## src/rtl/pdcch_pkg.sv

```systemverilog
// Shared definitions for the PDCCH DMRS pseudo-random sequence path:
// controller config word, Gold warm-up length and PN generator state encoding.
package pdcch_pkg;

    localparam int PDCCH_NC = 1600;

    typedef struct packed {
        logic [47:0] freq_bit_map;
        logic [15:0] pn_seq_len;
        logic [15:0] dmrs_offset;
        logic [31:0] c_init;
    } pdcch_controller_configs;

    typedef enum logic [1:0] {
        PN_IDLE   = 2'd0,
        PN_WARMUP = 2'd1,
        PN_GEN    = 2'd2,
        PN_OUT    = 2'd3
    } pn_state_t;

endpackage

```

## src/rtl/pdcch_gold_lfsr.sv

```systemverilog
// x1/x2 Gold-sequence LFSR pair; one step per cycle when step is high.
// chip always reflects the current register state, c(n) = x1(n) ^ x2(n).
module pdcch_gold_lfsr (
    input  logic        clk,
    input  logic        reset,
    input  logic        load,
    input  logic [30:0] x2_init,
    input  logic        step,
    output logic        chip
);

    logic [30:0] x1_q;
    logic [30:0] x1_d;
    logic [30:0] x2_q;
    logic [30:0] x2_d;

    // Bit 0 holds x(n); the new bit x(n+31) enters at bit 30.
    always_comb begin
        x1_d = x1_q;
        x2_d = x2_q;
        if (load) begin
            x1_d = 31'h1;
            x2_d = x2_init;
        end else if (step) begin
            x1_d = {x1_q[3] ^ x1_q[0], x1_q[30:1]};
            x2_d = {x2_q[3] ^ x2_q[2] ^ x2_q[1] ^ x2_q[0], x2_q[30:1]};
        end
    end

    always_ff @(posedge clk or negedge reset) begin
        if (!reset) begin
            x1_q <= '0;
            x2_q <= '0;
        end else begin
            x1_q <= x1_d;
            x2_q <= x2_d;
        end
    end

    assign chip = x1_q[0] ^ x2_q[0];

endmodule

```

## src/rtl/pdcch_pn_seq_gen.sv

```systemverilog
// Gold PN generator for PDCCH DMRS: seeds from C_init, discards NC+dmrs_offset
// chips, then streams pn_seq_len chips packed LSB-first into OUT_W-bit beats.
module pdcch_pn_seq_gen
    import pdcch_pkg::*;
#(
    parameter int CFG_W = $bits(pdcch_controller_configs),
    parameter int OUT_W = 32,
    parameter int NC    = PDCCH_NC
) (
    input  logic             clk,
    input  logic             reset,
    input  logic [CFG_W-1:0] s_axis_pn_config_data,
    input  logic             s_axis_pn_config_valid,
    output logic             s_axis_pn_config_ready,
    output logic [OUT_W-1:0] m_axis_pn_data,
    output logic             m_axis_pn_valid,
    output logic             m_axis_pn_last,
    input  logic             m_axis_pn_ready,
    output logic             busy
);

    localparam int IDX_W  = $clog2(OUT_W + 1);
    localparam int WARM_W = 17;

    pdcch_controller_configs cfg_in;
    logic                    cfg_unused;

    pn_state_t          state_q, state_d;
    logic [WARM_W-1:0]  warm_cnt_q, warm_cnt_d;
    logic [15:0]        chip_cnt_q, chip_cnt_d;
    logic [IDX_W-1:0]   idx_q, idx_d;
    logic [OUT_W-1:0]   word_q, word_d;
    logic               valid_q, valid_d;
    logic               last_q, last_d;
    logic               busy_q, busy_d;
    logic               ready_q, ready_d;

    logic               lfsr_load;
    logic               lfsr_step;
    logic               chip;
    logic [OUT_W-1:0]   bit_sel;

    assign cfg_in     = pdcch_controller_configs'(s_axis_pn_config_data);
    assign cfg_unused = ^{cfg_in.freq_bit_map, cfg_in.c_init[31]};

    pdcch_gold_lfsr u_lfsr (
        .clk     (clk),
        .reset   (reset),
        .load    (lfsr_load),
        .x2_init (cfg_in.c_init[30:0]),
        .step    (lfsr_step),
        .chip    (chip)
    );

    // One-hot decode of the current write position within the beat.
    genvar gi;
    generate
        for (gi = 0; gi < OUT_W; gi++) begin : g_sel
            assign bit_sel[gi] = (idx_q == IDX_W'(gi));
        end
    endgenerate

    always_comb begin
        state_d    = state_q;
        warm_cnt_d = warm_cnt_q;
        chip_cnt_d = chip_cnt_q;
        idx_d      = idx_q;
        word_d     = word_q;
        valid_d    = valid_q;
        last_d     = last_q;
        busy_d     = busy_q;
        ready_d    = ready_q;
        lfsr_load  = 1'b0;
        lfsr_step  = 1'b0;

        case (state_q)
            PN_IDLE: begin
                ready_d = 1'b1;
                if (s_axis_pn_config_valid && ready_q) begin
                    lfsr_load  = 1'b1;
                    warm_cnt_d = WARM_W'(NC) + WARM_W'(cfg_in.dmrs_offset);
                    chip_cnt_d = cfg_in.pn_seq_len;
                    idx_d      = '0;
                    word_d     = '0;
                    last_d     = 1'b0;
                    // A zero-length request is consumed without leaving IDLE.
                    if (cfg_in.pn_seq_len != 16'd0) begin
                        state_d = PN_WARMUP;
                        busy_d  = 1'b1;
                        ready_d = 1'b0;
                    end
                end
            end

            PN_WARMUP: begin
                if (warm_cnt_q == '0) begin
                    state_d = PN_GEN;
                end else begin
                    lfsr_step  = 1'b1;
                    warm_cnt_d = warm_cnt_q - WARM_W'(1);
                end
            end

            PN_GEN: begin
                lfsr_step  = 1'b1;
                word_d     = word_q | (bit_sel & {OUT_W{chip}});
                idx_d      = idx_q + IDX_W'(1);
                chip_cnt_d = chip_cnt_q - 16'd1;
                if (idx_d == IDX_W'(OUT_W) || chip_cnt_d == 16'd0) begin
                    state_d = PN_OUT;
                    valid_d = 1'b1;
                    last_d  = (chip_cnt_d == 16'd0);
                end
            end

            PN_OUT: begin
                if (m_axis_pn_ready) begin
                    valid_d = 1'b0;
                    idx_d   = '0;
                    word_d  = '0;
                    if (last_q) begin
                        state_d = PN_IDLE;
                        busy_d  = 1'b0;
                        ready_d = 1'b1;
                        last_d  = 1'b0;
                    end else begin
                        state_d = PN_GEN;
                    end
                end
            end

            default: state_d = PN_IDLE;
        endcase
    end

    always_ff @(posedge clk or negedge reset) begin
        if (!reset) begin
            state_q    <= PN_IDLE;
            warm_cnt_q <= '0;
            chip_cnt_q <= '0;
            idx_q      <= '0;
            word_q     <= '0;
            valid_q    <= 1'b0;
            last_q     <= 1'b0;
            busy_q     <= 1'b0;
            ready_q    <= 1'b0;
        end else begin
            state_q    <= state_d;
            warm_cnt_q <= warm_cnt_d;
            chip_cnt_q <= chip_cnt_d;
            idx_q      <= idx_d;
            word_q     <= word_d;
            valid_q    <= valid_d;
            last_q     <= last_d;
            busy_q     <= busy_d;
            ready_q    <= ready_d;
        end
    end

    assign s_axis_pn_config_ready = ready_q;
    assign m_axis_pn_data         = word_q;
    assign m_axis_pn_valid        = valid_q;
    assign m_axis_pn_last         = last_q;
    assign busy                   = busy_q;

endmodule

```

## config.mk

```make
export PLATFORM = asap7
export DESIGN_NAME = pdcch_pn_seq_gen
export DESIGN_NICKNAME = d
export VERILOG_FILES = /design/src/rtl/pdcch_pkg.sv /design/src/rtl/pdcch_gold_lfsr.sv /design/src/rtl/pdcch_pn_seq_gen.sv
export SDC_FILE = /design/constraint.sdc
export NUM_CORES = 1
export LEC_CHECK = 0
export BUFFER_PORTS_ARGS = -buffer_cell BUFx2_ASAP7_75t_R
export CAP_MARGIN = 10
export CORE_MARGIN = 1
export CORE_UTILIZATION = 51
export CORNER = TC
export CTS_CLUSTER_SIZE = 28
export DETAILED_ROUTE_END_ITERATION = 12
export PLACE_DENSITY = 0.76
export RECOVER_POWER = 25
export SYNTH_ARGS = -nofsm -noshare
export SYNTH_HDL_FRONTEND = slang
export SYNTH_SLANG_ARGS = --single-unit
```

## constraint.sdc

```tcl
# times in ps, capacitances in fF
create_clock -name clk -period 500 [get_ports clk]
set_clock_uncertainty 15 [all_clocks]
set_input_delay 100 -clock clk [delete_from_list [all_inputs] [get_ports clk]]
set_output_delay 100 -clock clk [all_outputs]
set_load 2 [all_outputs]
```

==> impl_metrics.ini, run 1 <==
[placement]
dp_hpwl_mm = 1.43
dp.cells = 1043
gp_congestion = 0.560
io_buffers = 102

[setup_path]
ff2ff_setup_slack_ps = 79
r2r_cells = 5
arrival_ps = 470
path_class = reg -> reg
rr_startpoint = state_q[0]
end_kind = flip-flop
cp-start-kind = flip-flop
crit_fanout = 20
cp.required_ps = 548
reg2reg_to = idx_q[1]

[sta]
layout_worst_path_cycle_share = 0.843
worst-slew-pin-transition_ps = 349
slew_viol_final = 78
setup_tns_ps = 0
finalHoldViolations = 0
max_freq_ghz = 2.37
rsz0062_at_grt = no
setup_viol_count_final = 0
fin_crit_ps = 421
slew_headroom = -0.0906

[clock_tree]
cts_tree = built
insertion_delay_ps = 84
cts_made_buffers = 17
cts_root_buf = BUFx4
cts_max_level = 4
holdBufCountCts = 0
post-cts-setup-buffer-count = 0
cts_resized = 0
clk_pin_slew_ps = 16
cts.sinks = 139
clockBufferDepth = 2

[flow_run]
drv_cap = 0

[status]
status = finished, violations left
violations = slew limit

[global_routing]
grt_pass1_wl_mm = 3.29
grt_overflow = 0
grt_pass1_vias = 6858
grt_use_total = 0.0893
grt_max_degree = 78

[die]
die_width_um = 16.6
coreArea_um2 = 208
die_h_um = 16.6
start_util = 0.520
die_area_um2 = 274
num_rows = 53
pin_count = 152

[cells_and_area]
area_delta_synth_final_pct = 18.7
ff_latch_area_um2 = 52.7
multiInputGateArea_um2 = 48.7
utilization = 0.617
layout_common_cells = 139 x DFFASRHQNx1, 139 x TIEHIx1, 103 x BUFx2, 78 x INVx1, 55 x AO21x1
fin_nets = 1072
antenna_cells = 0
fillCellCount = 1156
drive_gt1_frac = 0.283
finalNonFillerCells = 1075

[synth]
synth_area_per_cell_um2 = 0.149
synth_top_cell_area_share = 0.488
syn-instance-count = 727
ys_seq_area_frac = 0.488
async_flop_share = 1.00
yosys_warnings = 1
netlist_area_um2 = 108
ys_types = 34
ys_ff_latch = 139
ys.flop_type = DFFASRHQNx1
netlist.top_cell.by_area = DFFASRHQNx1
yosys-top-cells-area = DFFASRHQNx1 49%, AOI21x1 5.1%, OAI21x1 4.8%, AO21x1 4.5%, OA211x2 3.9%

[detailed_routing]
totalWireLength_mm = 2.00
ant_nets = 0
firstDrtPassIters = 4
wl_m4_um = 184
routed_via_density = 7.09
wl_per_cell_um = 1.86
dr_wl_m3_um = 983
via_count = 7623
drc_errors = 0
first_iter_violations = 257
wirelength_m2_um = 768

[power]
power_density_nw_per_um2 = 4490
vdd_drop_max_uv = 1960
finalPower_uw = 575
p_leak_uw = 0.104

[worst_hold_path]
min_to = warm_cnt_q[5]
hold_path.class = in -> reg
hold_depth = 3
hold_path_startpoint = s_axis_pn_config_data[37]
-- flip-flops by register name, indices dropped and copies added (netlist names) --
name                    cells
m_axis_pn_last              1
warm_cnt_q                 17
m_axis_pn_data             32
idx_q                       6
state_q                     2
u_lfsr.x2_q                31
busy                        1
m_axis_pn_valid             1
u_lfsr.x1_q                31
s_axis_pn_config_ready      1
chip_cnt_q                 16
-- area by class of cell --
type / count / share of cell area
clock buffers: 22 / 0.0340
clock inverters: 10 / 0.00887
inverters: 78 / 0.0266
multi-input cells: 467 / 0.380
flip-flops and latches: 139 / 0.411
well taps: 106 / 0.0241
tie cells: 139 / 0.0474
repair buffers: 114 / 0.0679
-- routing by layer --
| metal | vias to the layer above | global-route usage | part of all wire |
|---|---|---|---|
| M1 | 2859 | - | - |
| M6 | 0 | 0 | 0 |
| M5 | 0 | 0.0281 | 0.032 |
| M7 | - | 0 | 0 |
| M2 | 4243 | 0.219 | 0.38 |
| M4 | 70 | 0.0241 | 0.092 |
| M3 | 451 | 0.170 | 0.49 |
-- metrics by stage --
stage,instance area (um^2),worst slack [ps],hold WS [ps]
2_1_floorplan,114,169,38.9
3_3_place_gp,123,71.8,40.0
3_5_place_dp,123,69.0,40.6
4_1_cts,128,81.2,22.1
5_1_grt,128,59.4,19.3
6_report,128,78.6,22.4
-- cells in the mapped netlist, types with 6 or more instances --
cell / number
AND3x1: 28
OAI21x1: 44
INVx1: 78
XOR2x2: 7
AND5x1: 7
AOI22x1: 8
BUFx2: 36
OR2x2: 8
XNOR2x2: 11
OA21x2: 28
NAND2x1: 46
OR3x1: 47
BUFx3: 6
DFFASRHQNx1: 139
NOR2x1: 21
AO32x1: 7
AND4x1: 17
OA211x2: 36
AOI21x1: 47
AO21x1: 55
AND2x2: 29
-- worst max-delay path by stage --
stage	from	to	slack (ps)	cells after the start
after CTS	state_q[0]	idx_q[1]	81	5
after detailed placement	m_axis_pn_ready	idx_q[1]	69	6
final	state_q[0]	idx_q[1]	79	5
after global placement	m_axis_pn_ready	idx_q[1]	72	6
after floorplan	warm_cnt_q[2]	u_lfsr.x2_q[11]	169	7
after global routing	state_q[0]	idx_q[1]	59	5
-- critical path, cell delays in order, from the launching register on --
cell and delay, ps:
DFFASRHQNx1 94, OR2x2 41, AO32x1 58, AND2x2 65, INVx1 78, AND3x1 42
-- kinds of logic after synthesis --
group,share of synthesized area
AOI/OAI and AO/OA,0.244
xor gates and xnor gates,0.0267
buffers and inverters,0.0607
DFF,0.488
other,0.000405
and+or+nand+nor,0.180
-- power by group --
part           switching, uW  internal [uW]
Sequential              1.11            211
Combinational           22.1           11.9
Clock                    139            190
Note: power is estimated with default switching activity, not from simulation.
==> run 2, diff against run 1 <==
==> constraint.sdc (replaced) <==
# times in ps, capacitances in fF
create_clock -name clk -period 400 [get_ports clk]
set_clock_uncertainty 15 [all_clocks]
set_input_delay 80 -clock clk [delete_from_list [all_inputs] [get_ports clk]]
set_output_delay 80 -clock clk [all_outputs]
set_load 2 [all_outputs]
==> run 2 against run 1 <==
Effect of this change:
- the run still ends with slew limit unresolved
- fmax rose by 15%
- flip-flop and latch count unchanged
- combinational power increased by 26%
- critical endpoint is now u_lfsr.x2_q[20]
==> impl_metrics.ini, run 2 (synthesis gave the netlist of run 1 again) <==
[status]
status = finished, violations left
violations = slew limit

[power]
vdd_drop_max_uv = 2180
p_leak_uw = 0.106
power_density_nw_per_um2 = 5450

[clock_tree]
cts_tree = built
clk_pin_slew_ps = 16
cts_root_buf = BUFx4
cts.sinks = 139
cts_resized = 0
post-cts-setup-buffer-count = 0
clockBufferDepth = 2
cts_max_level = 4
cts_made_buffers = 17
insertion_delay_ps = 84
holdBufCountCts = 1

[detailed_routing]
firstDrtPassIters = 4
totalWireLength_mm = 1.98
first_iter_violations = 275
via_count = 7567
drc_errors = 0
wl_per_cell_um = 1.82
ant_nets = 0
routed_via_density = 6.96

[sta]
setup_viol_count_final = 0
finalHoldViolations = 0
slew_viol_final = 82
rsz0062_at_grt = no
layout_worst_path_cycle_share = 0.919
max_freq_ghz = 2.72
worst-slew-pin-transition_ps = 363
fin_crit_ps = 367
slew_headroom = -0.136
setup_tns_ps = 0

[setup_path]
crit_start = warm_cnt_q[0]
cp-start-kind = flip-flop
reg2reg_to = u_lfsr.x2_q[20]
crit_fanout = 27
r2r_cells = 7
cp.required_ps = 447
rr_startpoint = warm_cnt_q[0]
crit_path_end = u_lfsr.x2_q[20]
ff2ff_setup_slack_ps = 33
end_kind = flip-flop
arrival_ps = 414
path_class = reg -> reg

[cells_and_area]
layout_common_cells = 139 x DFFASRHQNx1, 139 x TIEHIx1, 110 x BUFx2, 78 x INVx1, 55 x AO21x1
finalNonFillerCells = 1087
ff_latch_area_um2 = 52.7
antenna_cells = 0
utilization = 0.621
fin_nets = 1084
drive_gt1_frac = 0.292
fillCellCount = 1102
largest_reg_flops = 32
multiInputGateArea_um2 = 48.7
area_delta_synth_final_pct = 19.5

[die]
die_area_um2 = 274
pin_count = 152
die_width_um = 16.6
start_util = 0.520
coreArea_um2 = 208
die_h_um = 16.6
num_rows = 53

[flow_run]
drv_cap = 0

[placement]
dp.cells = 1050
dp_hpwl_mm = 1.40
io_buffers = 102
gp_congestion = 0.560

[global_routing]
grt_overflow = 0
grt_max_degree = 82
grt_pass1_vias = 6921
grt_pass1_wl_mm = 3.27
grt_use_total = 0.0890

[worst_hold_path]
hold_path.class = in -> reg
==> run 2: cell types whose count changed in the layout (fill, tap and decap cells not counted) <==
cell | previous run | this run
BUFx2 | 103 | 110
BUFx3 | 7 | 12
INVx3 | 3 | 5
INVx4 | 2 | 0
BUFx10 | 20 | 19
INVx6 | 1 | 2
==> run 2: area by class of cell <==
| cell class | count | share of cell area |
|---|---|---|
| multi-input combinational | 467 | 0.378 |
| timing repair buffer | 126 | 0.0758 |
| clock inverter | 11 | 0.00949 |
| tie | 139 | 0.0471 |
| tap | 106 | 0.0240 |
| clock buffer | 21 | 0.0312 |
| sequential | 139 | 0.408 |
| inverter | 78 | 0.0264 |
==> run 2: critical path: stages, from the launching register on <==
cell         delay (ps)
DFFASRHQNx1          73
AND4x2               56
AND5x2               44
OAI21x1              17
OR2x2                30
BUFx3                34
OA211x2              52
AOI21x1              14
==> run 2: how the worst min path moves through the flow <==
stage                            endpoint                       from  depth (start not counted)  slack [ps]
after floorplan           u_lfsr.x1_q[30]            u_lfsr.x1_q[30]                          1          39
after global placement    u_lfsr.x1_q[11]            u_lfsr.x1_q[11]                          1          40
after detailed placement  u_lfsr.x1_q[23]            u_lfsr.x1_q[23]                          1          41
after CTS                   warm_cnt_q[3]  s_axis_pn_config_data[35]                          3         0.6
after global routing        warm_cnt_q[1]  s_axis_pn_config_data[33]                          3        0.04
final                       warm_cnt_q[1]  s_axis_pn_config_data[33]                          3           4
==> run 2: metrics by stage <==
stage | setup slack, ps | cell area (um^2) | hold slack, ps | total power (uW)
CTS | 36.4 | 129 | 0.634 | 707
finish | 32.5 | 129 | 3.71 | 704
global placement | 37.7 | 124 | 40.2 | 313
floorplan | 68.9 | 114 | 38.9 | 289
detailed placement | 35.2 | 124 | 40.6 | 313
global route | 24.4 | 129 | 0.0434 | 724
==> run 2: report_power, final <==
group	internal, uW	switching (uW)	leakage (uW)	total (uW)
Clock	221	176	0.00717	396
Combinational	15.1	27.6	0.0761	42.8
Sequential	263	1.36	0.0223	264
==> run 2: layer usage <==
layer | track usage | up-vias | wire length (um)
M5 | 0.0310 | 0 | 72
M3 | 0.163 | 408 | 940
M2 | 0.224 | 4205 | 794
M1 | - | 2883 | -
M4 | 0.0243 | 71 | 173
M6 | 0 | 0 | 0
M7 | 0 | - | 0
==> run 3, diff against run 2 <==
==> constraint.sdc (replaced) <==
# times in ps, capacitances in fF
create_clock -name clk -period 400 [get_ports clk]
set_clock_uncertainty 15 [all_clocks]
set_input_delay 60 -clock clk [delete_from_list [all_inputs] [get_ports clk]]
set_output_delay 60 -clock clk [all_outputs]
set_load 2 [all_outputs]
==> run 3 against run 2 <==
Effect of this change:
- sequential share of layout area shrank 0.71 points
- critical path type unchanged
- global-route usage is 0.085 points higher
- cell count up 2.8%
- first-iteration DRC count is 16% lower
- largest power group unchanged
- non-clock buffer count rose by 30
- via count up 2.6%
- core utilization grew 1.1 points
- critical endpoint is now m_axis_pn_data[26]
- the flow now finishes without violations
- combinational power grew 15%
==> impl_metrics.ini, run 3 (synthesis gave the netlist of run 1 again) <==
[detailed_routing]
totalWireLength_mm = 2.01
wl_m4_um = 172
dr_wl_m3_um = 988
ant_nets = 0
wirelength_m2_um = 799
via_count = 7766
routed_via_density = 6.95
drc_errors = 0
wl_per_cell_um = 1.80
first_iter_violations = 232
firstDrtPassIters = 4

[clock_tree]
cts_root_buf = BUFx4
insertion_delay_ps = 84
post-cts-setup-buffer-count = 0
cts_tree = built
clockBufferDepth = 2
cts_made_buffers = 17
cts.sinks = 139
cts_max_level = 4
clk_pin_slew_ps = 15
cts_resized = 0
holdBufCountCts = 22

[sta]
finalHoldViolations = 0
slew_headroom = 0.166
worst-slew-pin-transition_ps = 267
layout_worst_path_cycle_share = 0.939
setup_viol_count_final = 0
setup_tns_ps = 0
max_freq_ghz = 2.66
fin_crit_ps = 376
slew_viol_final = 0
rsz0062_at_grt = no

[cells_and_area]
antenna_cells = 0
final_common_cell = BUFx2
layout_common_cells = 143 x BUFx2, 139 x DFFASRHQNx1, 139 x TIEHIx1, 78 x INVx1, 55 x AO21x1
multiInputGateArea_um2 = 48.7
area_delta_synth_final_pct = 21.6
ff_latch_area_um2 = 52.7
fillCellCount = 1097
fin_nets = 1114
drive_gt1_frac = 0.313
largest_reg_flops = 32

[setup_path]
arrival_ps = 424
cp.required_ps = 448
crit_fanout = 20
cp-start-kind = flip-flop
end_kind = flip-flop
path_class = reg -> reg

[flow_run]
drv_cap = 0

[placement]
dp_hpwl_mm = 1.41
gp_congestion = 0.576
io_buffers = 102

[global_routing]
grt_pass1_wl_mm = 3.32
grt_overflow = 0
grt_use_total = 0.0899
grt_pass1_vias = 7067
grt_max_degree = 67

[die]
coreArea_um2 = 208
start_util = 0.520
pin_count = 152
die_area_um2 = 274
die_width_um = 16.6
die_h_um = 16.6
num_rows = 53

[power]
finalPower_uw = 714
power_density_nw_per_um2 = 5440
vdd_drop_max_uv = 2940
p_leak_uw = 0.107

[status]
status = completed

[worst_hold_path]
hold_path.class = in -> reg
[run 3: changes by cell type in the layout (fill, tap and decap cells not counted), sizes merged]
| cell | delta |
|---|---|
| BUF | +31 |
| INV | -1 |
[run 3: path summary, 6_finish.rpt]
check | start | endpoint | slack [ps] | cells past startpoint
hold reg to reg | u_lfsr.x1_q[10] | u_lfsr.x1_q[10] | 40 | 1
setup / recovery | state_q[0] | m_axis_pn_data[26] | 24 | 6
min in group asynchronous | reset | u_lfsr.x1_q[27] | 33 | 3
setup reg to reg | state_q[0] | m_axis_pn_data[26] | 24 | 6
hold / removal | s_axis_pn_config_data[48] | chip_cnt_q[0] | 3 | 3
max in group asynchronous | reset | m_axis_pn_data[9] | 192 | 4
[run 3: power breakdown]
group | internal [uW] | switching (uW) | leakage [uW]
logic | 19.7 | 29.4 | 0.0778
clock network | 224 | 176 | 0.00728
registers | 263 | 1.39 | 0.0223
[run 3: area by class of cell]
type,count,share of cell area
multi-input combinational,467,0.371
timing repair buffer,156,0.0914
clock inverter,10,0.00899
sequential,139,0.401
inverter,78,0.0260
tie,139,0.0463
clock buffer,22,0.0314
tap,106,0.0235
[run 3: per-layer routing]
layer | global-route usage | vias up | part of all wire
M7 | 0 | - | 0
M6 | 0 | 0 | 0
M5 | 0.0248 | 0 | 0.027
M4 | 0.0243 | 67 | 0.085
M3 | 0.172 | 435 | 0.49
M2 | 0.221 | 4321 | 0.40
M1 | - | 2943 | -
[run 3: metrics by stage]
stage	cell area (um^2)	util	setup WS, ps	cells	hold slack [ps]
2_1_floorplan	114	-	68.9	865	23.8
6_report	131	0.632	24.5	1117	3.03
3_3_place_gp	123	0.593	28.0	1047	40.1
5_1_grt	131	0.632	8.97	1117	0.0663
4_1_cts	130	0.626	22.9	1101	0.347
3_5_place_dp	123	0.593	26.9	1047	40.6
[run 3: critical path, stage by stage, from the launching register on]
cell and delay [ps]:
DFFASRHQNx1 79, BUFx3 35, OR2x2 29, AO32x1 58
AND2x2 38, INVx1 56, OA21x2 38
